File: src/rtl/cacheline_burst_adapter.sv
// Cache-line to pmem burst adapter: moves one whole cache line as a
// BURST_LEN-beat read or write burst on the physical-memory interface.
module cacheline_burst_adapter #(
  parameter int BURST_LEN        = 4,
  parameter int CACHE_LINE_WIDTH = 256,
  localparam int BURST_WIDTH     = CACHE_LINE_WIDTH / BURST_LEN
) (
  input  logic                        clk,
  input  logic                        rst_n,
  input  logic                        line_read,
  input  logic                        line_write,
  input  logic [31:0]                 line_addr,
  input  logic [CACHE_LINE_WIDTH-1:0] line_wdata,
  output logic [CACHE_LINE_WIDTH-1:0] line_rdata,
  output logic                        line_resp,
  output logic                        pmem_read,
  output logic                        pmem_write,
  output logic [31:0]                 pmem_addr,
  output logic [BURST_WIDTH-1:0]      pmem_wdata,
  input  logic                        pmem_resp,
  input  logic [BURST_WIDTH-1:0]      pmem_rdata
);

  localparam int CNT_W = (BURST_LEN > 1) ? $clog2(BURST_LEN) : 1;
  localparam logic [CNT_W-1:0] LAST_BEAT = CNT_W'(BURST_LEN - 1);
  // Byte-offset bits inside a line are dropped so pmem only sees aligned lines.
  localparam logic [31:0] ADDR_MASK = ~32'(CACHE_LINE_WIDTH / 8 - 1);

  typedef enum logic [1:0] {
    S_IDLE,
    S_READ,
    S_WRITE,
    S_DONE
  } state_t;

  state_t                 state_q;
  logic [CNT_W-1:0]       cnt_q;
  logic [BURST_WIDTH-1:0] wbuf_q  [BURST_LEN];
  logic [BURST_WIDTH-1:0] rbeat_q [BURST_LEN];
  logic                   pmem_read_q;
  logic                   pmem_write_q;
  logic [31:0]            pmem_addr_q;
  logic                   line_resp_q;
  logic [31:0]            addr_aligned_d;

  assign addr_aligned_d = line_addr & ADDR_MASK;

  assign pmem_read  = pmem_read_q;
  assign pmem_write = pmem_write_q;
  assign pmem_addr  = pmem_addr_q;
  assign line_resp  = line_resp_q;

  // Current write beat is selected straight from the counter so beat 0 is
  // already on the bus in the first WRITE cycle.
  assign pmem_wdata = wbuf_q[cnt_q];

  // Captured read beats are presented as one flat line.
  for (genvar gi = 0; gi < BURST_LEN; gi++) begin : g_rdata
    assign line_rdata[gi*BURST_WIDTH +: BURST_WIDTH] = rbeat_q[gi];
  end

  // Burst FSM: accepts a line request, counts beats on pmem_resp, pulses done.
  always_ff @(posedge clk or negedge rst_n) begin
    if (!rst_n) begin
      state_q      <= S_IDLE;
      cnt_q        <= '0;
      pmem_read_q  <= 1'b0;
      pmem_write_q <= 1'b0;
      pmem_addr_q  <= '0;
      line_resp_q  <= 1'b0;
      for (int i = 0; i < BURST_LEN; i++) begin
        wbuf_q[i]  <= '0;
        rbeat_q[i] <= '0;
      end
    end else begin
      case (state_q)
        S_IDLE: begin
          line_resp_q <= 1'b0;
          if (line_write) begin
            for (int i = 0; i < BURST_LEN; i++) begin
              wbuf_q[i] <= line_wdata[i*BURST_WIDTH +: BURST_WIDTH];
            end
            pmem_addr_q  <= addr_aligned_d;
            cnt_q        <= '0;
            pmem_write_q <= 1'b1;
            state_q      <= S_WRITE;
          end else if (line_read) begin
            pmem_addr_q <= addr_aligned_d;
            cnt_q       <= '0;
            pmem_read_q <= 1'b1;
            state_q     <= S_READ;
          end
        end
        S_READ: begin
          if (pmem_resp) begin
            rbeat_q[cnt_q] <= pmem_rdata;
            if (cnt_q == LAST_BEAT) begin
              // Drop the request on this very edge so memory never sees a
              // second read start.
              pmem_read_q <= 1'b0;
              line_resp_q <= 1'b1;
              state_q     <= S_DONE;
            end else begin
              cnt_q <= cnt_q + 1'b1;
            end
          end
        end
        S_WRITE: begin
          if (pmem_resp) begin
            if (cnt_q == LAST_BEAT) begin
              pmem_write_q <= 1'b0;
              line_resp_q  <= 1'b1;
              state_q      <= S_DONE;
            end else begin
              cnt_q <= cnt_q + 1'b1;
            end
          end
        end
        S_DONE: begin
          line_resp_q <= 1'b0;
          state_q     <= S_IDLE;
        end
        default: begin
          state_q <= S_IDLE;
        end
      endcase
    end
  end

endmodule

File: config.mk
export PLATFORM = asap7
export DESIGN_NAME = cacheline_burst_adapter
export DESIGN_NICKNAME = d
export VERILOG_FILES = /design/src/rtl/cacheline_burst_adapter.sv
export SDC_FILE = /design/constraint.sdc
export NUM_CORES = 1
export LEC_CHECK = 0
export BUFFER_PORTS_ARGS = -buffer_cell BUFx2_ASAP7_75t_R
export CAP_MARGIN = 20
export CELL_PAD_IN_SITES_DETAIL_PLACEMENT = 0
export CELL_PAD_IN_SITES_GLOBAL_PLACEMENT = 1
export CORE_MARGIN = 0.75
export CORE_UTILIZATION = 39
export CORNER = TC
export CTS_CLUSTER_DIAMETER = 30
export DETAILED_ROUTE_END_ITERATION = 6
export HOLD_SLACK_MARGIN = 2.0
export PLACE_DENSITY = 0.77
export SETUP_SLACK_MARGIN = 40.0
export SLEW_MARGIN = 25
export SYNTH_ARGS = -nofsm -noshare
export SYNTH_HDL_FRONTEND = slang
export SYNTH_SLANG_ARGS = --single-unit
File: constraint.sdc
# times in ps, capacitances in fF
create_clock -name clk -period 275 [get_ports clk]
set_clock_uncertainty 5 [all_clocks]
set_input_delay 55 -clock clk [delete_from_list [all_inputs] [get_ports clk]]
set_output_delay 55 -clock clk [all_outputs]
set_load 2 [all_outputs]
==> results of run 1 <==
## tightest hold or removal path: stages
cell    delay [ps]
BUFx2           16
BUFx2           19
BUFx2           24
AO21x1          23
## cells in the final DEF (no fill, tap or decap), types with 59 or more instances in the layout
cell type	n
AND2x2	99
AO21x1	543
BUFx12f	93
BUFx2	1282
BUFx3	637
BUFx6f	69
DFFASRHQNx1	546
INVx1	415
NAND2x1	59
NAND2x2	135
NOR2x1	245
NOR2x2	102
OA211x2	66
OA21x2	131
TIEHIx1	546
## worst min-delay path by stage
| stage | slack, ps | cells after the start | from | to |
|---|---|---|---|---|
| floorplan | 29 | 0 | rst_n | cnt_q[0]$_DFFE_PN0P_ |
| global placement | 54 | 1 | line_resp$_DFFE_PN0P_ | line_resp$_DFFE_PN0P_ |
| detailed placement | 55 | 1 | line_resp$_DFFE_PN0P_ | line_resp$_DFFE_PN0P_ |
| CTS | 0.4 | 4 | line_wdata[84] | wbuf_q[148]$_DFFE_PN0P_ |
| global route | 2 | 4 | line_wdata[82] | wbuf_q[146]$_DFFE_PN0P_ |
| finish | 7 | 4 | pmem_rdata[5] | line_rdata[69]$_DFFE_PN0P_ |
## sequential cells by signal (all words and copies together) (netlist names)
name / cells
pmem_addr: 27
state_q: 2
wbuf_q: 256
pmem_read: 1
cnt_q: 2
line_rdata: 256
line_resp: 1
pmem_write: 1
## cell families (layout without fill, tap and decap cells)
group,Yosys count,in the layout,share of synthesized area [%]
xor+xnor,2,2,0.08679
buf+inv,590,2611,9.010
other cells,2,551,0.02367
compound gates,744,745,18.68
simple gates,679,679,16.20
flops,546,546,56.00
## cell type report
| type | count | area (µm²) | area share (%) |
|---|---|---|---|
| sequential | 546 | 207.0 | 33.96 |
| clock inverter | 12 | 1.341 | 0.2201 |
| tie | 551 | 24.10 | 3.955 |
| clock buffer | 44 | 11.68 | 1.916 |
| timing repair buffer | 2134 | 193.5 | 31.75 |
| inverter | 421 | 18.56 | 3.046 |
| tap | 283 | 8.252 | 1.354 |
| multi-input combinational | 1426 | 145.0 | 23.80 |
## through the flow
step | setup WS [ps] | utilization (%) | hold WS [ps] | total power, mW | setup TNS [ps]
2_1_floorplan | 14.02 | - | 28.84 | 9.290 | 0
3_3_place_gp | -23.18 | 49.13 | 53.78 | 10.87 | -2909
3_5_place_dp | -27.42 | 49.13 | 54.90 | 10.91 | -3484
4_1_cts | -130.8 | 64.65 | 0.4045 | 14.87 | -23300
5_1_grt | -148.1 | 65.01 | 2.023 | 15.52 | -32535
6_report | -133.7 | 65.01 | 6.902 | 15.07 | -27527
## power groups by stage
stage / logic (mW) / clock network (mW) / registers (mW)
floorplan: 4.47 / 0 / 4.82
global route: 8.87 / 1.85 / 4.79
detailed placement: 5.98 / 0 / 4.93
global placement: 5.95 / 0 / 4.91
finish: 8.56 / 1.78 / 4.73
CTS: 8.38 / 1.79 / 4.71
## layer usage
layer  up-vias  track usage, %  routed length, µm
M7           -               0                  1
M3        2902           28.52               5979
M5          12           2.464                406
M1       12490               -                  -
M6           2               0                  6
M2       18420           31.99               4031
M4         427           4.268               1818
## what timing repair did
| action | 4_1_cts | 5_1_grt |
|---|---|---|
| pin swaps | 29 | 4 |
| endpoints found under the setup margin | 888 | 896 |
| resized for setup | 764 | 28 |
| hold buffers | 899 | 13 |
| setup buffers | 302 | 2 |
| gates cloned | 90 | 10 |
| endpoints found under the hold margin | 625 | 13 |
==> impl_metrics.tcl, run 1 <==
set metrics [dict create \
    run_status "finished, violations left" \
    violations "setup timing" \
    ys_top_cells_by_count "546 x DFFASRHQNx1, 543 x AO21x1, 419 x INVx1" \
    area_growth_pct 64.88 \
    syn_area_per_cell_um2 0.1442 \
    chipWidth_um 32.28 \
    max_freq_ghz 2.447 \
    clkSinkCount 546 \
    initial_core_util_pct 39.43 \
    synth_top_area_share_pct 56.00 \
    seq_power_share_pct 31.4 \
    synth_area_um2 369.6 \
    worstSetupPathType "register to output pin" \
    regToRegStartpoint "cnt_q[0]$_DFFE_PN0P_" \
    start_kind "register" \
    p_int_mw 9.743 \
    ys.flop_type "DFFASRHQNx1" \
    io_pins 712 \
    maxSlewViolCount 0 \
    finalNonFillerCells 5417 \
    worstSetupEndpointType "output pin" \
    yosysSeqAreaShare_pct 56.00 \
    synth_cell_type_count 25 \
    fp.coreArea_um2 937.5 \
    synth_area_leaders "DFFASRHQNx1 56%, AO21x1 13%, NOR2x1 8.2%" \
    routed_wl_um 12250 \
    yosys_warnings 1 \
    avgViaCountPerCell 6.325 \
    root_buffer "BUFx8" \
    cp_slowest_cell "DFFASRHQNx1" \
    max-cap-violations 0 \
    cts_tree "done" \
    place_congestion 0.5695 \
    finalHoldViolations 0 \
    async_flop_share_pct 100.0 \
    rsz0062_at_grt "yes" \
    synthCells 2563 \
    track_usage_pct 13.75 \
    drc 0 \
    diodes 0 \
    sw_frac_of_total_pct 35.36 \
    numCtsBuffers 31 \
    drt_iter0_drc 712 \
    htree_levels 1 \
    p_leak_nw 517.4 \
    period_minus_slack_ps 408.7 \
    worstMarginPinSlew_ps 181.4 \
    reg2regPathDepth 10 \
    die-area_mm2 0.001042 \
    grt-ovfl-total 0 \
    setup_viol 355 \
    ant_nets 0 \
    ys_seq_elements 546 \
    setup_slack_ps -133.7 \
    worstPathRequired_ps 215 \
    startpoint "cnt_q[0]$_DFFE_PN0P_" \
    first_global_vias 32260 \
    path_max_fanout 26 \
    rrSetupSlack_ps -103 \
    grt_pass1_wl_um 18210 \
    critPathCapture "pmem_wdata[59]" \
    die_y_um 32.28 \
    drive_gt1_share_pct 53.86 \
    dr_total_vias 34260 \
    first_pass_iters 4 \
    yosysTopAreaCell "DFFASRHQNx1" \
    clk_pin_slew_ps 20 \
    wl_per_cell_um 2.260 \
    cts_buffer_depth 3 \
    dp_hpwl_um 7299 \
    dp_cells 4045 \
    clk_latency_ps 104 \
    clkPwrFrac_pct 11.8 \
    pwr-share-comb_pct 56.8 \
    fillers 4256 \
    dpl_cell_area_um2 460.6 \
    critical_path.max_stage_delay_ps 72 \
    path_depth 6 \
    crit_chain "BUFx3, BUFx3, BUFx16f, OA211x2, AO21x1, BUFx2" \
    ir_drop_v 0.009300 \
    rows 113 \
    cp_common_cell "BUFx3" \
    p_switching_mw 5.329 \
    hold_path.class "input pin to register" \
    relSlewSlack_pct 43.32 \
    final_cell_area_um2 609.4 \
    cp.arrival_ps 349 \
    yosysMostFrequentCell "DFFASRHQNx1" \
    cp_top_family "buffers and inverters" \
    grt_max_degree 67 \
    cellPowerDensity_mw_per_mm2 24730 \
    crit_buf_inv 4 \
    io_buffers 701 \
    r2r_end "line_rdata[195]$_DFFE_PN0P_" \
    finalCritPeriodShare_pct 148.6 \
    layout.nets 5468 \
]
Note: power is estimated with default switching activity, not from simulation.
==> run 2: changes to the inputs <==
Settings changed: GPL_TIMING_DRIVEN set to 0.
==> run 2 against run 1 <==
Net effect: the run still ends with setup timing unresolved; cell count decreased by 4.7%; via count decreased by 3.9%; critical path depth unchanged; combinational power decreased by 17%; register-to-register slack improved by 7 ps; worst setup slack improved by 0.93 ps; sequential power increased by 3%; clock power increased by 2%; hold slack got worse by 0.38 ps; flip-flop and latch count unchanged; routed wire length decreased by 2.0%; die area unchanged.
==> impl_metrics.tcl, run 2 (synthesis results as in run 1) <==
set metrics [dict create \
    hold_path.class "input pin to register" \
    initial_core_util_pct 39.43 \
    setup_slack_ps -132.8 \
    io_buffers 701 \
    ir_drop_v 0.008048 \
    setup_viol 393 \
    drt_iter0_drc 750 \
    final_cell_mix "1572 x BUFx2, 546 x DFFASRHQNx1, 546 x TIEHIx1" \
    regArea_um2 207.0 \
    cp_common_cell "BUFx12f" \
    start_kind "register" \
    power_mw 13.78 \
    drive_gt1_share_pct 49.41 \
    root_buffer "BUFx8" \
    dr_total_vias 32930 \
    rows 113 \
    maxSlewViolCount 0 \
    fillers 4910 \
    wl_m4_um 1711 \
    critical_path.max_stage_delay_ps 73 \
    diodes 0 \
    period_minus_slack_ps 407.8 \
    place_congestion 0.5804 \
    worstPathRequired_ps 215 \
    grt_pass1_wl_um 17380 \
    violations "setup timing" \
    m3_length_um 5746 \
    fp.coreArea_um2 937.5 \
    layout.nets 5214 \
    chipWidth_um 32.28 \
    worstSetupEndpointType "output pin" \
    max-cap-violations 0 \
    rsz0062_at_grt "yes" \
    dp_cells 4104 \
    max_freq_ghz 2.452 \
    path_max_fanout 10 \
    crit_buf_inv 4 \
    layout_commonest_cell "BUFx2" \
    clk_pin_slew_ps 19 \
    clkSinkCount 546 \
    ant_nets 0 \
    relSlewSlack_pct 36.62 \
    worstMarginPinSlew_ps 202.8 \
    crit_chain "BUFx6f, BUFx12f, BUFx12f, OA211x2, AO21x1, BUFx3" \
    die-area_mm2 0.001042 \
    cellPowerDensity_mw_per_mm2 24100 \
    p_leak_nw 458.2 \
    drc 0 \
    cp_top_family "buffers and inverters" \
    area_growth_pct 54.71 \
    cp.arrival_ps 348 \
    die_y_um 32.28 \
    dp_hpwl_um 8394 \
    clk_latency_ps 106 \
    htree_levels 1 \
    cts_buffer_depth 3 \
    multi_input_area_um2 137.5 \
    worstSetupPathType "register to output pin" \
    cp_slowest_cell "DFFASRHQNx1" \
    grt-ovfl-total 0 \
    rrSetupSlack_ps -96 \
    track_usage_pct 13.36 \
    grt_max_degree 74 \
    first_global_vias 29970 \
    finalCritPeriodShare_pct 148.3 \
    cts_tree "done" \
    numCtsBuffers 30 \
    io_pins 712 \
    first_pass_iters 4 \
    run_status "finished, violations left" \
    wl_m2_um 4134 \
    finalNonFillerCells 5163 \
    avgViaCountPerCell 6.378 \
    routed_wl_um 11990 \
    finalHoldViolations 0 \
    wl_per_cell_um 2.323 \
]
run 2: cell count changes in the layout (fill, tap and decap cells not counted), sizes merged:
cell	before	now
BUF	2178	1928
INV	432	429
OA211	66	65
run 2: timing repair:
item / in CTS / in global routing
gates resized for setup: 329 / 71
pin swaps: 22 / 6
setup endpoints to repair: 885 / 1093
setup buffers: 48 / 10
cloned: 29 / 11
endpoints found under the hold margin: 690 / 58
hold buffers: 848 / 58
run 2: final timing paths:
path                                        from                          end  depth (start not counted)
setup / recovery            cnt_q[0]$_DFFE_PN0P_               pmem_wdata[62]                          6
hold / removal                     pmem_rdata[0]  line_rdata[128]$_DFFE_PN0P_                          4
setup reg to reg            cnt_q[0]$_DFFE_PN0P_  line_rdata[237]$_DFFE_PN0P_                         10
hold reg to reg            line_resp$_DFFE_PN0P_        line_resp$_DFFE_PN0P_                          1
max in group asynchronous                  rst_n    pmem_addr[22]$_DFFE_PN0P_                          8
min in group asynchronous                  rst_n   line_rdata[25]$_DFFE_PN0P_                          5
run 2: power breakdown:
group / internal (mW) / switching [mW] / leakage [nW] / total, mW
sequential: 4.01 / 0.850 / 97.2 / 4.86
combinational: 3.79 / 3.31 / 341 / 7.10
clock: 0.960 / 0.858 / 20.2 / 1.82
total: 8.76 / 5.02 / 458 / 13.8
run 2: cell type report:
| cell class | count | area share [%] |
|---|---|---|
| Timing Repair Buffer | 1713 | 23.90 |
| Clock buffer | 46 | 2.160 |
| Clock inverter | 9 | 0.1810 |
| Multi-Input combinational cell | 1425 | 24.05 |
| Buffer | 169 | 4.615 |
| Inverter | 421 | 3.233 |
| Tap cell | 283 | 1.443 |
| Tie cell | 551 | 4.215 |
| Sequential cell | 546 | 36.20 |
run 2: tightest hold or removal path, stage by stage:
cell	delay, ps
BUFx2	16
BUFx2	18
BUFx2	21
AO21x1	22
run 2: layer usage:
layer,GRT usage [%],vias to the layer above
M1,-,11980
M2,31.33,17870
M3,27.08,2635
M4,4.552,441
M5,2.590,2
M6,0,0
M7,0,-
run 2: stage by stage:
| stage | setup slack (ps) | TNS [ps] | instance area [µm²] | utilization [%] | hold WS [ps] |
|---|---|---|---|---|---|
| 4_1_cts | -136.6 | -20036 | 561.8 | 59.93 | -4.669 |
| 3_3_place_gp | -853.2 | -435311 | 464.3 | 49.52 | 53.60 |
| 3_5_place_dp | -33.41 | -6200 | 467.9 | 49.91 | 48.92 |
| 2_1_floorplan | 14.02 | 0 | 404.9 | - | 28.84 |
| 5_1_grt | -146.4 | -28148 | 571.8 | 61.00 | 2.339 |
| 6_report | -132.8 | -21959 | 571.8 | 61.00 | 6.518 |
==> run 3: changes to the inputs <==
Settings changed: MAX_ROUTING_LAYER set to M5.
==> run 3 against run 2 <==
Net effect: the flow still finishes with violations (setup timing); sequential share of layout area decreased by 1.2 points; register-to-register slack got worse by 4 ps; sequential power decreased by 2%; largest power group unchanged; die area unchanged.
==> impl_metrics.tcl, run 3 (synthesis results as in run 1) <==
set metrics [dict create \
    run_status "finished, violations left" \
    violations "setup timing" \
    root_buffer "BUFx8" \
    setup_viol 459 \
    min_from "pmem_rdata[5]" \
    finalHoldViolations 0 \
    maxSlewViolCount 0 \
    whs_path_depth 4 \
    path_max_fanout 10 \
    clk_pin_slew_ps 20 \
    clkPwrFrac_pct 12.5 \
    io_buffers 701 \
    diodes 0 \
    die_y_um 32.28 \
    whs_ps 6.477 \
    power_mw 14.50 \
    grt_pass1_wl_um 17960 \
    htree_levels 1 \
    period_minus_slack_ps 410.3 \
    numCtsBuffers 30 \
    grt-ovfl-total 0 \
    final_cell_mix "1408 x BUFx2, 546 x DFFASRHQNx1, 546 x TIEHIx1" \
    first_pass_iters 4 \
    clkSinkCount 546 \
    rows 113 \
    fp.coreArea_um2 937.5 \
    p_leak_nw 492.0 \
    p_int_mw 9.338 \
    worstMarginPinSlew_ps 194.6 \
    relSlewSlack_pct 39.19 \
    drt_iter0_drc 879 \
    rsz0062_at_grt "yes" \
    worstSetupEndpointType "output pin" \
    sw_frac_of_total_pct 35.62 \
    worstSetupPathType "register to output pin" \
    area_growth_pct 60.06 \
    pwr-share-comb_pct 54.8 \
    drc 0 \
    rrSetupSlack_ps -100 \
    routed_wl_um 12330 \
    p_switching_mw 5.166 \
    wl_per_cell_um 2.312 \
    finalCritPeriodShare_pct 149.2 \
    setup_slack_ps -135.3 \
    max-cap-violations 0 \
    layout.nets 5385 \
    cts_tree "done" \
    fin_util_pct 63.11 \
    r2r_end "line_rdata[196]$_DFFE_PN0P_" \
    max_freq_ghz 2.437 \
    cts_buffer_depth 3 \
    ant_nets 0 \
    worstPathRequired_ps 215 \
    start_kind "register" \
    drive_gt1_share_pct 50.82 \
    initial_core_util_pct 39.43 \
    hold_path.class "input pin to register" \
    reg2regPathDepth 10 \
    cp.arrival_ps 350 \
    dp_hpwl_um 8394 \
    seq_power_share_pct 32.7 \
    chipWidth_um 32.28 \
    die-area_mm2 0.001042 \
    layout_commonest_cell "BUFx2" \
    avgViaCountPerCell 6.335 \
    first_global_vias 31160 \
    hold_path_end "line_rdata[133]$_DFFE_PN0P_" \
    fin_tns_setup_ps -23609 \
    clk_latency_ps 105 \
    cellPowerDensity_mw_per_mm2 24520 \
    regToRegStartpoint "cnt_q[0]$_DFFE_PN0P_" \
    place_congestion 0.6455 \
    track_usage_pct 17.98 \
    io_pins 712 \
    grt_max_degree 74 \
    dr_total_vias 33790 \
    place_ws_ps -33.52 \
    ir_drop_v 0.008044 \
]
run 3: critical path, cell delays in order, from the launching register on:
cell and delay (ps):
DFFASRHQNx1 71, BUFx6f 32, BUFx6f 22, BUFx12f 21, NAND2x1 9, OA211x2 36, AO21x1 26, BUFx3 22
run 3: how the worst max path moves through the flow:
stage,to,slack [ps],start
after floorplan,pmem_wdata[0],14,cnt_q[1]$_DFFE_PN0P_
after global placement,pmem_addr[28]$_DFFE_PN0P_,-854,rst_n
after detailed placement,line_rdata[227]$_DFFE_PN0P_,-34,pmem_resp
after CTS,pmem_wdata[41],-137,cnt_q[0]$_DFFE_PN0P_
after global routing,pmem_wdata[50],-148,cnt_q[0]$_DFFE_PN0P_
final,pmem_wdata[52],-135,cnt_q[0]$_DFFE_PN0P_
run 3: power by group through the flow:
| stage | clock network (mW) | registers [mW] | logic, mW |
|---|---|---|---|
| finish | 1.82 | 4.74 | 7.94 |
| floorplan | 0 | 4.82 | 4.47 |
| global placement | 0 | 4.96 | 6.15 |
| global route | 1.89 | 4.80 | 8.24 |
| detailed placement | 0 | 4.91 | 6.19 |
| CTS | 1.82 | 4.73 | 7.80 |
run 3: per-stage QoR:
step	std cells	cell area, µm²
6_report	5334	591.6
5_1_grt	5334	591.6
4_1_cts	5286	585.4
3_5_place_dp	4104	467.9
3_3_place_gp	4096	464.3
2_1_floorplan	3112	404.9
run 3: layout make-up:
class	instances	area [µm²]
Fill cell	4729	345.9
Sequential cell	546	207.0
Timing Repair Buffer	1884	154.8
Multi-Input combinational cell	1425	136.7
Buffer	169	28.91
Tie cell	551	24.10
Inverter	421	18.52
Clock buffer	46	12.35
Tap cell	283	8.252
Clock inverter	9	1.035
run 3: timing repair:
action	CTS	global route
pin swaps	25	19
cloned	41	11
setup endpoints to repair	885	1099
setup buffers	204	10
hold buffers	882	27
gates resized for setup	581	39
endpoints found under the hold margin	690	27
run 3: metal layers:
metal	vias to the layer above	wire, µm	part of all wire, %	GRT usage [%]
M1	12330	-	-	-
M2	18350	4259	35	32.68
M3	2684	5970	48	28.46
M4	434	1677	14	3.881
M5	0	425	3.4	2.556
M6	0	0	0	-
M7	-	0	0	-
